File: src/rtl/seq_divider_pkg.sv
// Shared types and helpers for the iterative restoring divider.
// The divider's state encoding and its step-counter width live here so that
// the top level and any future siblings agree on them.
package seq_divider_pkg;

   // Top-level controller states
   typedef enum logic [1:0] {
      IDLE = 2'd0,
      CALC = 2'd1,
      DONE = 2'd2
   } div_state_t;

   // Width of the step counter for a given operand width.
   // The counter runs 0..width-1, so $clog2(width) bits suffice.
   // The result is kept at least 1 so the counter never collapses to zero bits.
   function automatic int div_cnt_width(input int width);
      int w;
      w = $clog2(width);
      return (w < 1) ? 1 : w;
   endfunction

endpackage

File: src/rtl/seq_divider_step.sv
// div_step: one combinational restoring-division step.
// Shifts {partial remainder, working quotient} left by one, trial-subtracts
// the divisor at WIDTH+1 bits, and keeps the difference only when it is
// non-negative. The freed quotient LSB receives the new quotient bit.
module div_step #(
   parameter int WIDTH = 8
) (
   input  logic [WIDTH-1:0] prem,
   input  logic [WIDTH-1:0] wquo,
   input  logic [WIDTH-1:0] divisor,
   output logic [WIDTH-1:0] prem_next,
   output logic [WIDTH-1:0] wquo_next
);

   logic [WIDTH:0]   shifted;
   logic [WIDTH+1:0] trial;
   logic             borrow;
   logic             unused_trial_msb;

   // Shift, trial subtract, then restore on borrow
   always_comb begin
      shifted = {prem, wquo[WIDTH-1]};
      // One extra guard bit so the borrow shows up as the sign of the result
      trial   = {1'b0, shifted} - {2'b00, divisor};
      borrow  = trial[WIDTH+1];
      if (borrow) begin
         prem_next = shifted[WIDTH-1:0];
      end else begin
         prem_next = trial[WIDTH-1:0];
      end
      wquo_next = {wquo[WIDTH-2:0], ~borrow};
   end

   // When no borrow occurs the difference is below the divisor, so this bit is always 0
   assign unused_trial_msb = trial[WIDTH];

endmodule

File: src/rtl/seq_divider.sv
// seq_divider: iterative restoring divider, one quotient bit per clock,
// behind valid/ready input and output handshakes.
// Optional build macro: SEQ_DIVIDER_SIGNED_EN selects two's-complement
// operands/results (magnitude division plus sign fix-up on DONE entry).
module seq_divider
   import seq_divider_pkg::*;
#(
   parameter int WIDTH = 8
) (
   input  logic             clk,
   input  logic             rst,
   input  logic             in_valid,
   output logic             in_ready,
   input  logic [WIDTH-1:0] dividend,
   input  logic [WIDTH-1:0] divisor,
   output logic             out_valid,
   input  logic             out_ready,
   output logic [WIDTH-1:0] quotient,
   output logic [WIDTH-1:0] remainder,
   output logic             div_by_zero
);

   localparam int CW = div_cnt_width(WIDTH);
   localparam logic [CW-1:0] LAST_STEP = CW'(WIDTH - 1);

   div_state_t       state_reg, state_next;
   logic [CW-1:0]    cnt_reg, cnt_next;
   logic [WIDTH-1:0] prem_reg, prem_next;
   logic [WIDTH-1:0] wquo_reg, wquo_next;
   logic [WIDTH-1:0] dvsr_reg, dvsr_next;
   logic [WIDTH-1:0] quotient_reg, quotient_next;
   logic [WIDTH-1:0] remainder_reg, remainder_next;
   logic             dbz_reg, dbz_next;
   logic [WIDTH-1:0] step_prem, step_wquo;
   logic [WIDTH-1:0] dividend_mag, divisor_mag;
   logic [WIDTH-1:0] quotient_fix, remainder_fix;

`ifdef SEQ_DIVIDER_SIGNED_EN
   logic neg_q_reg, neg_q_next;
   logic neg_r_reg, neg_r_next;

   function automatic logic [WIDTH-1:0] negate(input logic [WIDTH-1:0] v);
      return ~v + WIDTH'(1);
   endfunction

   // Magnitudes of the operands; -2^(WIDTH-1) maps onto itself, which is
   // still the correct magnitude when read as unsigned
   always_comb begin
      dividend_mag  = dividend[WIDTH-1] ? negate(dividend) : dividend;
      divisor_mag   = divisor[WIDTH-1]  ? negate(divisor)  : divisor;
      quotient_fix  = neg_q_reg ? negate(step_wquo) : step_wquo;
      remainder_fix = neg_r_reg ? negate(step_prem) : step_prem;
   end

   // Result signs, captured on acceptance
   always_ff @(posedge clk or posedge rst) begin
      if (rst) begin
         neg_q_reg <= 1'b0;
         neg_r_reg <= 1'b0;
      end else begin
         neg_q_reg <= neg_q_next;
         neg_r_reg <= neg_r_next;
      end
   end
`else
   // Unsigned build: operands and results pass straight through
   always_comb begin
      dividend_mag  = dividend;
      divisor_mag   = divisor;
      quotient_fix  = step_wquo;
      remainder_fix = step_prem;
   end
`endif

   div_step #(
      .WIDTH(WIDTH)
   ) u_step (
      .prem      (prem_reg),
      .wquo      (wquo_reg),
      .divisor   (dvsr_reg),
      .prem_next (step_prem),
      .wquo_next (step_wquo)
   );

   // State, counter, working and result registers
   always_ff @(posedge clk or posedge rst) begin
      if (rst) begin
         state_reg     <= IDLE;
         cnt_reg       <= '0;
         prem_reg      <= '0;
         wquo_reg      <= '0;
         dvsr_reg      <= '0;
         quotient_reg  <= '0;
         remainder_reg <= '0;
         dbz_reg       <= 1'b0;
      end else begin
         state_reg     <= state_next;
         cnt_reg       <= cnt_next;
         prem_reg      <= prem_next;
         wquo_reg      <= wquo_next;
         dvsr_reg      <= dvsr_next;
         quotient_reg  <= quotient_next;
         remainder_reg <= remainder_next;
         dbz_reg       <= dbz_next;
      end
   end

   // Next-state and datapath updates; results load only on DONE entry
   always_comb begin
      state_next     = state_reg;
      cnt_next       = cnt_reg;
      prem_next      = prem_reg;
      wquo_next      = wquo_reg;
      dvsr_next      = dvsr_reg;
      quotient_next  = quotient_reg;
      remainder_next = remainder_reg;
      dbz_next       = dbz_reg;
`ifdef SEQ_DIVIDER_SIGNED_EN
      neg_q_next     = neg_q_reg;
      neg_r_next     = neg_r_reg;
`endif
      case (state_reg)
         IDLE: begin
            if (in_valid) begin
               if (divisor == '0) begin
                  // No iterations needed; the result is fixed by definition
                  state_next     = DONE;
                  quotient_next  = '1;
                  remainder_next = dividend;
                  dbz_next       = 1'b1;
               end else begin
                  state_next = CALC;
                  cnt_next   = '0;
                  prem_next  = '0;
                  wquo_next  = dividend_mag;
                  dvsr_next  = divisor_mag;
`ifdef SEQ_DIVIDER_SIGNED_EN
                  neg_q_next = dividend[WIDTH-1] ^ divisor[WIDTH-1];
                  neg_r_next = dividend[WIDTH-1];
`endif
               end
            end
         end
         CALC: begin
            prem_next = step_prem;
            wquo_next = step_wquo;
            cnt_next  = cnt_reg + CW'(1);
            if (cnt_reg == LAST_STEP) begin
               // Final step result goes straight into the output registers
               state_next     = DONE;
               quotient_next  = quotient_fix;
               remainder_next = remainder_fix;
               dbz_next       = 1'b0;
            end
         end
         DONE: begin
            if (out_ready) begin
               state_next = IDLE;
            end
         end
         default: begin
            state_next = IDLE;
         end
      endcase
   end

   assign in_ready    = (state_reg == IDLE);
   assign out_valid   = (state_reg == DONE);
   assign quotient    = quotient_reg;
   assign remainder   = remainder_reg;
   assign div_by_zero = dbz_reg;

endmodule

File: config.mk
export PLATFORM = ihp-sg13g2
export DESIGN_NAME = seq_divider
export DESIGN_NICKNAME = d
export VERILOG_FILES = /design/src/rtl/seq_divider_pkg.sv /design/src/rtl/seq_divider_step.sv /design/src/rtl/seq_divider.sv
export SDC_FILE = /design/constraint.sdc
export NUM_CORES = 1
export LEC_CHECK = 0
export BUFFER_PORTS_ARGS = -buffer_cell sg13g2_buf_4
export CAP_MARGIN = 40
export CORE_UTILIZATION = 62
export CTS_CLUSTER_DIAMETER = 150
export DETAILED_ROUTE_END_ITERATION = 8
export GPL_ROUTABILITY_DRIVEN = 0
export PLACE_DENSITY_LB_ADDON = 0.12
export REMOVE_ABC_BUFFERS = 1
export SLEW_MARGIN = 20
export SYNTH_ARGS = -nofsm -noshare
export SYNTH_HDL_FRONTEND = slang
export SYNTH_SLANG_ARGS = --single-unit
File: constraint.sdc
create_clock -name clk -period 3.6 [get_ports clk]
set_input_delay 0.72 -clock clk [delete_from_list [all_inputs] [get_ports clk]]
set_output_delay 0.72 -clock clk [all_outputs]
set_load 0.02 [all_outputs]
==> results of run 1 <==
==> layout make-up <==
type	count	share of cell area [%]
timing repair buffer	56	13.0
sequential	46	42.9
multi-input combinational	203	38.4
clock inverter	2	0.207
inverter	29	3.01
clock buffer	9	2.49
==> cell usage in the layout, fill, tap and decap left out <==
cell type and instances:
nand2b_2 1, or4_1 1, xor2_1 1, nor3_1 10, or2_1 3, nand2_1 30, buf_4 47, xnor2_1 10
o21ai_1 49, and2_1 4, nor2b_1 9, a21oi_1 15, a221oi_1 1, a22oi_1 8, mux2_1 11, dfrbpq_1 46
and3_1 2, inv_1 31, nand2b_1 5, nand3_1 11, buf_1 18, a21oi_2 2, nor4_1 5, a21o_1 10
nor2_1 15
==> final timing paths <==
kind,to,cells past startpoint,slack [ns],startpoint
hold reg to reg,quotient[1],2,0.31,quotient[1]
setup / recovery,prem_reg[1],8,1.62,wquo_reg[7]
min in group asynchronous,dvsr_reg[4],2,0.83,rst
max in group asynchronous,remainder[6],5,2.07,rst
hold / removal,quotient[1],2,0.31,quotient[1]
setup reg to reg,prem_reg[1],8,1.62,wquo_reg[7]
==> cells by family (layout without fill, tap and decap cells) <==
| kind of cell | Yosys count | after routing | synth area share (%) |
|---|---|---|---|
| XOR/XNOR | 11 | 11 | 3.54 |
| AND/OR/NAND/NOR | 96 | 96 | 18.1 |
| flip-flops | 46 | 46 | 49.9 |
| multiplexers | 11 | 11 | 4.42 |
| AO/OA/AOI/OAI | 85 | 85 | 18.6 |
| buffers and inverters | 41 | 96 | 5.47 |
==> power by group <==
group	total (mW)	internal (mW)	switching, mW
Combinational	0.902	0.394	0.509
Clock	0.203	0.0936	0.110
Sequential	1.12	1.01	0.117
==> per-layer routing <==
metal	wire length, µm	up-vias
Metal4	309	4
Metal1	-	1131
Metal5	34	-
Metal2	4340	988
Metal3	3670	60
==> through the flow <==
step           std cells  cell area, µm²
6_report             345            5250
5_1_grt              345            5250
4_1_cts              345            5250
3_5_place_dp         334            5110
3_3_place_gp         334            5110
2_1_floorplan        278            4430
==> worst max-delay path, cell delays in order (launching register included) <==
cell	delay (ns)
dfrbpq_1	0.24
nand2b_2	0.16
a221oi_1	0.39
a21oi_2	0.23
or4_1	0.29
a21oi_2	0.18
nor3_1	0.09
xnor2_1	0.15
o21ai_1	0.12
==> impl_metrics.json, run 1 <==
{
  "cts_setup_buffers": 0,
  "antenna_found_initial": 0,
  "well_tap_count": 0,
  "holdCritPathClass": "flop to flop",
  "use_metal4_pct": 0,
  "syn_area_mm2": 0.00451,
  "clk_path_buf_depth": 2,
  "io_pins": 39,
  "diodes": 0,
  "cts.sinks": 46,
  "syn_inst": 290,
  "p_per_area_mw_per_mm2": 425,
  "cts_tree": "done",
  "vias": 2183,
  "grt_setup_unrepaired": "no",
  "ys_top_cells_by_count": "o21ai_1 (49), dfrbpq_1 (46), nand2_1 (30)",
  "synthMostInstantiatedCell": "o21ai_1",
  "worst_slack_ns": 1.62,
  "synth.distinct_cells": 25,
  "ant_nets": 0,
  "crit_type": "flop to flop",
  "max_freq_mhz": 504,
  "grt.busiest_layer": "Metal2",
  "drcViolationCount": 0,
  "synth_seq_cells": 46,
  "dp_hpwl_mm": 6.45,
  "period_needed_ns": 1.98,
  "fp.dieW_um": 120,
  "grt_max_degree": 9,
  "cap_violations": 0,
  "period_share_pct": 55.1,
  "drtIter0Drc": 121,
  "fillCellCount": 339,
  "start_kind": "flop",
  "die_h_um": 120,
  "synth_ff_type": "dfrbpq_1",
  "core-area_mm2": 0.00707,
  "maxSlewHeadroom_pct": 82.5,
  "leakage_nw": 141,
  "ctsHoldBuffers": 0,
  "dpl_worst_slack_ns": 1.44,
  "worstPathArrival_ns": 2.08,
  "vias_per_cell": 6.33,
  "worst_slew_pin_slew_ns": 0.438,
  "utilization_pct": 74.3,
  "power_mw": 2.23,
  "cts.clk_slew.worst_paths_ns": 0.05,
  "setup_tns_ns": 0,
  "port_buffers": 38,
  "cp_max_fo": 8,
  "use_metal2_pct": 21.7,
  "worst_skew_pair.late_latency_ns": 0.23,
  "rows": 22,
  "numCtsBuffers": 9,
  "grt_pass1_vias": 2202,
  "overflow": 0,
  "cts.repair.resized": 0,
  "required_ns": 3.69,
  "peakVddDrop_v": 0.00234,
  "synth.area.top_cells": "dfrbpq_1 (50%), o21ai_1 (9.8%), nand2_1 (4.8%), mux2_1 (4.4%), inv_1 (3.5%)",
  "register_area_mm2": 0.00225,
  "clock_skew_ns": 0.00730,
  "drt_wl_total_mm": 8.36,
  "grt_pass1_wl_mm": 13.6,
  "yosys.area.top_type": "dfrbpq_1",
  "netlist.area_leader.share_pct": 49.9,
  "drive_gt1_share_pct": 14.5,
  "synth-seq-area-share_pct": 49.9,
  "setup_viol": 0,
  "grtUsagemetal3_pct": 13.2,
  "first_pass_iters": 4,
  "hold_violations": 0,
  "fin_nets": 365,
  "holdWs_ns": 0.307,
  "synth_area_per_cell_um2": 15.6,
  "slew_violations": 0,
  "die_area_mm2": 0.0145,
  "drv_fanout": 0,
  "area_growth_pct": 16.3,
  "grt_usage_pct": 8.47,
  "wire_per_inst_um": 24.2,
  "yosys_warnings": 1,
  "crit_path_end_kind": "flop",
  "cts_root_buf": "buf_4",
  "outcome": "complete, no violations",
  "multiInputGateArea_mm2": 0.00201,
  "h-tree-depth": 3,
  "start_util_pct": 63.9
}
Power figures use the tool's default switching activity.
==> inputs of run 2 (changes only) <==
--- a/config.mk
+++ b/config.mk
@@ -5,9 +5,10 @@
 export SDC_FILE = /design/constraint.sdc
 export NUM_CORES = 1
 export LEC_CHECK = 0
+export ABC_AREA = 1
 export BUFFER_PORTS_ARGS = -buffer_cell sg13g2_buf_4
 export CAP_MARGIN = 40
-export CORE_UTILIZATION = 62
+export CORE_UTILIZATION = 56
 export CTS_CLUSTER_DIAMETER = 150
 export DETAILED_ROUTE_END_ITERATION = 8
 export GPL_ROUTABILITY_DRIVEN = 0
==> constraint.sdc (replaced) <==
create_clock -name clk -period 1.94 [get_ports clk]
set_input_delay 0.388 -clock clk [delete_from_list [all_inputs] [get_ports clk]]
set_output_delay 0.388 -clock clk [all_outputs]
set_load 0.02 [all_outputs]
==> impl_metrics.json, run 2 <==
{
  "drive_gt1_share_pct": 18.9,
  "min_from": "div_by_zero",
  "multiInputGateArea_mm2": 0.00164,
  "cp_slowest_cell": "dfrbpq_1",
  "diodes": 0,
  "dpl_worst_slack_ns": 0.324,
  "placed_cells": 312,
  "grt_setup_unrepaired": "no",
  "start_util_pct": 58.0,
  "cts_setup_buffers": 0,
  "clock_skew_ns": 0.00453,
  "cts_root_buf": "buf_4",
  "synth_area_per_cell_um2": 15.8,
  "slew_violations": 0,
  "worstPathArrival_ns": 1.73,
  "regToRegStartpoint": "dvsr_reg[0]",
  "ant_nets": 0,
  "layout_common_cells": "buf_4 (47), dfrbpq_1 (46), nand2_1 (37)",
  "overflow": 0,
  "vias_per_cell": 5.57,
  "cts.clk_slew.worst_paths_ns": 0.05,
  "critPathMostFrequentCell": "nand2_2",
  "drt_wl_total_mm": 7.08,
  "power_mw": 3.86,
  "netlist.area_leader.share_pct": 55.0,
  "grt_max_degree": 9,
  "drv_fanout": 0,
  "cts.sinks": 46,
  "max_freq_mhz": 613,
  "die_h_um": 121,
  "synth_ff_type": "dfrbpq_1",
  "synthMostInstantiatedCell": "dfrbpq_1",
  "dp_hpwl_mm": 5.74,
  "core-area_mm2": 0.00707,
  "port_buffers": 38,
  "yosys.area_share.simple_pct": 24.2,
  "synth_comb_area_leader": "simple AND/OR/NAND/NOR gates",
  "stdcell_count": 323,
  "start_kind": "flop",
  "die_area_mm2": 0.0145,
  "cts_tree": "done",
  "leakage_nw": 165,
  "finalInstanceArea_mm2": 0.00490,
  "syn_inst": 259,
  "area_growth_pct": 19.6,
  "period_share_pct": 84.0,
  "cp_cell_sequence": "inv_2, nor2_2, o21ai_1, nand2_1, nand2_2, nand2_2, nand2_2, nand2_2, nand2_2, nand2_2, nand3_1, nand3_1, nand2_2, nor2_2, nand2_1, nand3_1, nor2b_1",
  "period_needed_ns": 1.63,
  "utilization_pct": 69.3,
  "worst_skew_pair.late_latency_ns": 0.23,
  "worst_slack_ns": 0.310,
  "clk_path_buf_depth": 2,
  "worst_slew_pin_slew_ns": 0.313,
  "ctsHoldBuffers": 0,
  "synth.distinct_cells": 21,
  "wire_per_inst_um": 21.9,
  "numCtsBuffers": 9,
  "synth_seq_cells": 46,
  "holdCritPathClass": "flop to flop",
  "yosys.area.top_type": "dfrbpq_1",
  "final_common_cell": "buf_4",
  "grt_usage_pct": 7.31,
  "rows": 22,
  "synthXorXnorAreaFrac_pct": 3.90,
  "first_pass_iters": 4,
  "h-tree-depth": 3,
  "slowest_delay_ns": 0.21,
  "well_tap_count": 0,
  "required_ns": 2.04,
  "cts.repair.resized": 0,
  "synth_mux_area_share_pct": 1.33,
  "io_pins": 39,
  "maxSlewHeadroom_pct": 87.5,
  "vias": 1798,
  "drcViolationCount": 0,
  "synth.area.top_cells": "dfrbpq_1 (55%), nand2_1 (6.6%), nor2_1 (5.1%), nand3_1 (4.2%), inv_1 (3.6%)",
  "outcome": "complete, no violations",
  "yosys_warnings": 1,
  "setup_tns_ns": 0,
  "worstSetupStartpoint": "dvsr_reg[0]",
  "syn_area_mm2": 0.00410,
  "crit_path_end_kind": "flop",
  "fin_nets": 343,
  "setup_viol": 0,
  "place_area_mm2": 0.00476,
  "antenna_found_initial": 0,
  "fp.dieW_um": 121,
  "drtIter0Drc": 60,
  "crit_type": "flop to flop",
  "ys_top_cells_by_count": "dfrbpq_1 (46), nand2_1 (37), nor2_1 (29)",
  "synth_compound_area_share_pct": 10.5,
  "cap_violations": 0,
  "grt_pass1_vias": 1947,
  "holdWs_ns": 0.294,
  "grt_pass1_wl_mm": 11.7,
  "synth-seq-area-share_pct": 55.0,
  "hold_violations": 0,
  "peakVddDrop_v": 0.00993,
  "fillCellCount": 349,
  "cp_max_fo": 8,
  "p_per_area_mw_per_mm2": 788,
  "register_area_mm2": 0.00225
}
-- run 2: cell count changes after synthesis, sizes merged, moves of 4 or more --
cell and delta:
a21o -9, and2 -4, buf -6, nor3 -10, nand2 +15, nand3 +8, mux2 -8, nor2b +6
o21ai -35, a22oi +4, nor2 +16
-- run 2: final timing paths --
check / depth (start not counted) / to / slack (ns)
worst max-delay path: 17 / remainder[1] / 0.31
worst min-delay path: 2 / div_by_zero / 0.29
worst max register to register: 17 / remainder[1] / 0.31
worst min register to register: 2 / div_by_zero / 0.29
max in group asynchronous: 4 / wquo_reg[5] / 1.01
min in group asynchronous: 2 / state_reg[1] / 0.48
-- run 2: area by class of cell --
type / count / area share (%)
multi-input cells: 178 / 33.4
repair buffers: 59 / 14.4
clock inverters: 2 / 0.222
inverters: 29 / 3.30
clock buffers: 9 / 2.67
flip-flops and latches: 46 / 46.0
-- run 2: routing by layer --
| metal | wire [µm] | up-vias | GRT usage [%] |
|---|---|---|---|
| Metal3 | 3330 | 24 | 11.9 |
| Metal1 | - | 1006 | - |
| Metal4 | 172 | 0 | 0 |
| Metal5 | 0 | - | 0 |
| Metal2 | 3570 | 768 | 18.0 |
-- run 2: where the power goes --
part	total [mW]	internal, mW	switching, mW
combinational	1.44	0.620	0.816
sequential	2.05	1.87	0.175
clock	0.372	0.173	0.199
total	3.86	2.67	1.19
-- run 2: cells by family (layout without fill, tap and decap cells) --
kind of cell,after synthesis,in the layout
XOR/XNOR,11,11
AND/OR/NAND/NOR,120,120
flip-flops,46,46
AO/OA/AOI/OAI,44,44
buffers and inverters,35,99
multiplexers,3,3
-- run 2: critical path, delay by kind of cell, from the launching register on --
| kind | cells | cell delay [ns] |
|---|---|---|
| and+or+nand+nor | 15 | 1.16 |
| AOI/OAI and AO/OA | 1 | 0.10 |
| buffers and inverters | 1 | 0.04 |
| DFF | 1 | 0.21 |
==> inputs of run 3 (changes only) <==
--- a/config.mk
+++ b/config.mk
@@ -5,10 +5,10 @@
 export SDC_FILE = /design/constraint.sdc
 export NUM_CORES = 1
 export LEC_CHECK = 0
-export ABC_AREA = 1
+export ABC_AREA = 0
 export BUFFER_PORTS_ARGS = -buffer_cell sg13g2_buf_4
 export CAP_MARGIN = 40
-export CORE_UTILIZATION = 56
+export CORE_UTILIZATION = 52
 export CTS_CLUSTER_DIAMETER = 150
 export DETAILED_ROUTE_END_ITERATION = 8
 export GPL_ROUTABILITY_DRIVEN = 0
==> constraint.sdc (replaced) <==
create_clock -name clk -period 1.4 [get_ports clk]
set_input_delay 0.28 -clock clk [delete_from_list [all_inputs] [get_ports clk]]
set_output_delay 0.28 -clock clk [all_outputs]
set_load 0.02 [all_outputs]
==> impl_metrics.json, run 3 (same netlist as run 1, synthesis figures left out) <==
{
  "period_share_pct": 111,
  "well_tap_count": 0,
  "io_pins": 39,
  "maxSlewHeadroom_pct": 90.1,
  "drv_fanout": 0,
  "clk_path_buf_depth": 2,
  "drtIter0Drc": 109,
  "fillCellCount": 394,
  "die_h_um": 128,
  "layout_common_cells": "o21ai_1 (49), buf_4 (49), buf_1 (49)",
  "die_area_mm2": 0.0164,
  "peakVddDrop_v": 0.0116,
  "fin_nets": 411,
  "port_buffers": 38,
  "clock_skew_ns": 0.00716,
  "violations": "negative setup slack",
  "ant_nets": 0,
  "use_metal2_pct": 22.6,
  "max_freq_mhz": 644,
  "rows": 24,
  "p_per_area_mw_per_mm2": 1120,
  "wire_per_inst_um": 24.6,
  "holdWs_ns": 0.210,
  "diodes": 0,
  "power_mw": 6.54,
  "first_pass_iters": 4,
  "worst_slack_ns": -0.152,
  "wl_metal3_mm": 3.92,
  "stdcell_count": 391,
  "period_needed_ns": 1.55,
  "slew_violations": 0,
  "grt_pass1_wl_mm": 14.8,
  "overflow": 0,
  "use_metal4_pct": 0,
  "antenna_found_initial": 0,
  "area_growth_pct": 29.3,
  "outcome": "finished, violations left",
  "required_ns": 1.51,
  "drcViolationCount": 0,
  "grt.busiest_layer": "Metal2",
  "cp_max_fo": 4,
  "placed_cells": 374,
  "cts.sinks": 46,
  "leakage_nw": 204,
  "utilization_pct": 69.4,
  "cts_root_buf": "buf_4",
  "grtUsagemetal3_pct": 11.6,
  "drive_gt1_share_pct": 21.7,
  "numCtsBuffers": 9,
  "crit_type": "flop to flop",
  "hold_violations": 0,
  "grt_max_degree": 9,
  "setup_tns_ns": -2.19,
  "vias": 2382,
  "dp_hpwl_mm": 7.26,
  "setup_viol": 18,
  "worst_slew_pin_slew_ns": 0.248,
  "start_kind": "flop",
  "start_util_pct": 53.7,
  "worstPathArrival_ns": 1.66,
  "vias_per_cell": 6.09,
  "cap_violations": 0,
  "core-area_mm2": 0.00840,
  "cts_tree": "done",
  "crit_path_end_kind": "flop",
  "worst_skew_pair.late_latency_ns": 0.23,
  "holdCritPathClass": "input port to flop",
  "routed-wl-metal4_um": 451,
  "multiInputGateArea_mm2": 0.00214,
  "grt_pass1_vias": 2321,
  "h-tree-depth": 3,
  "fp.dieW_um": 128,
  "grt_setup_unrepaired": "yes",
  "drt_wl_total_mm": 9.60,
  "cts.clk_slew.worst_paths_ns": 0.05,
  "grt_usage_pct": 8.23,
  "wl_metal2_mm": 5.22,
  "register_area_mm2": 0.00226
}
## run 3: cell count changes in the layout (fill, tap and decap cells not counted), moves of 6 or more
cell	delta
nor3_2	+8
mux2_1	+8
nand2_2	-8
nand2_1	-7
o21ai_1	+35
nor2_1	-17
buf_1	+29
nand3_1	-8
buf_8	+6
a21o_1	+9
buf_2	+6
nor2b_1	-6
## run 3: metal layers
metal | share of wire, % | up-vias
Metal3 | 41 | 74
Metal2 | 54 | 1081
Metal1 | - | 1225
Metal4 | 4.7 | 2
Metal5 | 0.073 | -
## run 3: cell type report
class                           count  area share (%)
Clock buffer                        9            2.24
Clock inverter                      2           0.187
Inverter                           29            2.71
Multi-Input combinational cell    203            36.6
Sequential cell                    46            38.7
Timing Repair Buffer              102            19.6
## run 3: critical path: stages (launching register included)
cell and delay (ns):
dfrbpq_2 0.19, nand2b_1 0.10, a221oi_1 0.14, buf_2 0.14
a21oi_2 0.08, or4_1 0.26, buf_1 0.11, a21oi_2 0.08
nor4_2 0.05, nor4_2 0.19, o21ai_1 0.10
## run 3: worst paths after layout
check                            startpoint          end  slack (ns)  cells after the start
worst max-delay path            prem_reg[0]  prem_reg[6]       -0.15                     10
worst min-delay path             divisor[6]  dvsr_reg[6]        0.21                      3
worst max register to register  prem_reg[0]  prem_reg[6]       -0.15                     10
worst min register to register  quotient[3]  quotient[3]        0.31                      2
max in group asynchronous               rst  dvsr_reg[4]        0.68                      3
min in group asynchronous               rst  div_by_zero        0.43                      2
## run 3: stage by stage
step / setup slack (ns) / area [µm²]
detailed placement: -0.140 / 5460
CTS: -0.103 / 5740
finish: -0.152 / 5840
floorplan: -0.230 / 4430
global route: -0.258 / 5840
global placement: -0.153 / 5460
## run 3: what timing repair did
action                                  in CTS  in global routing
gates resized for setup                     14                 13
cloned                                       0                  0
pin swaps                                   17                 17
endpoints found under the setup margin      17                 18
setup buffers                                7                  1
hold buffers                                 0                  0
## run 3: where the power goes
group | switching (mW) | internal (mW)
Clock | 0.298 | 0.241
Sequential | 0.286 | 2.59
Combinational | 1.65 | 1.47
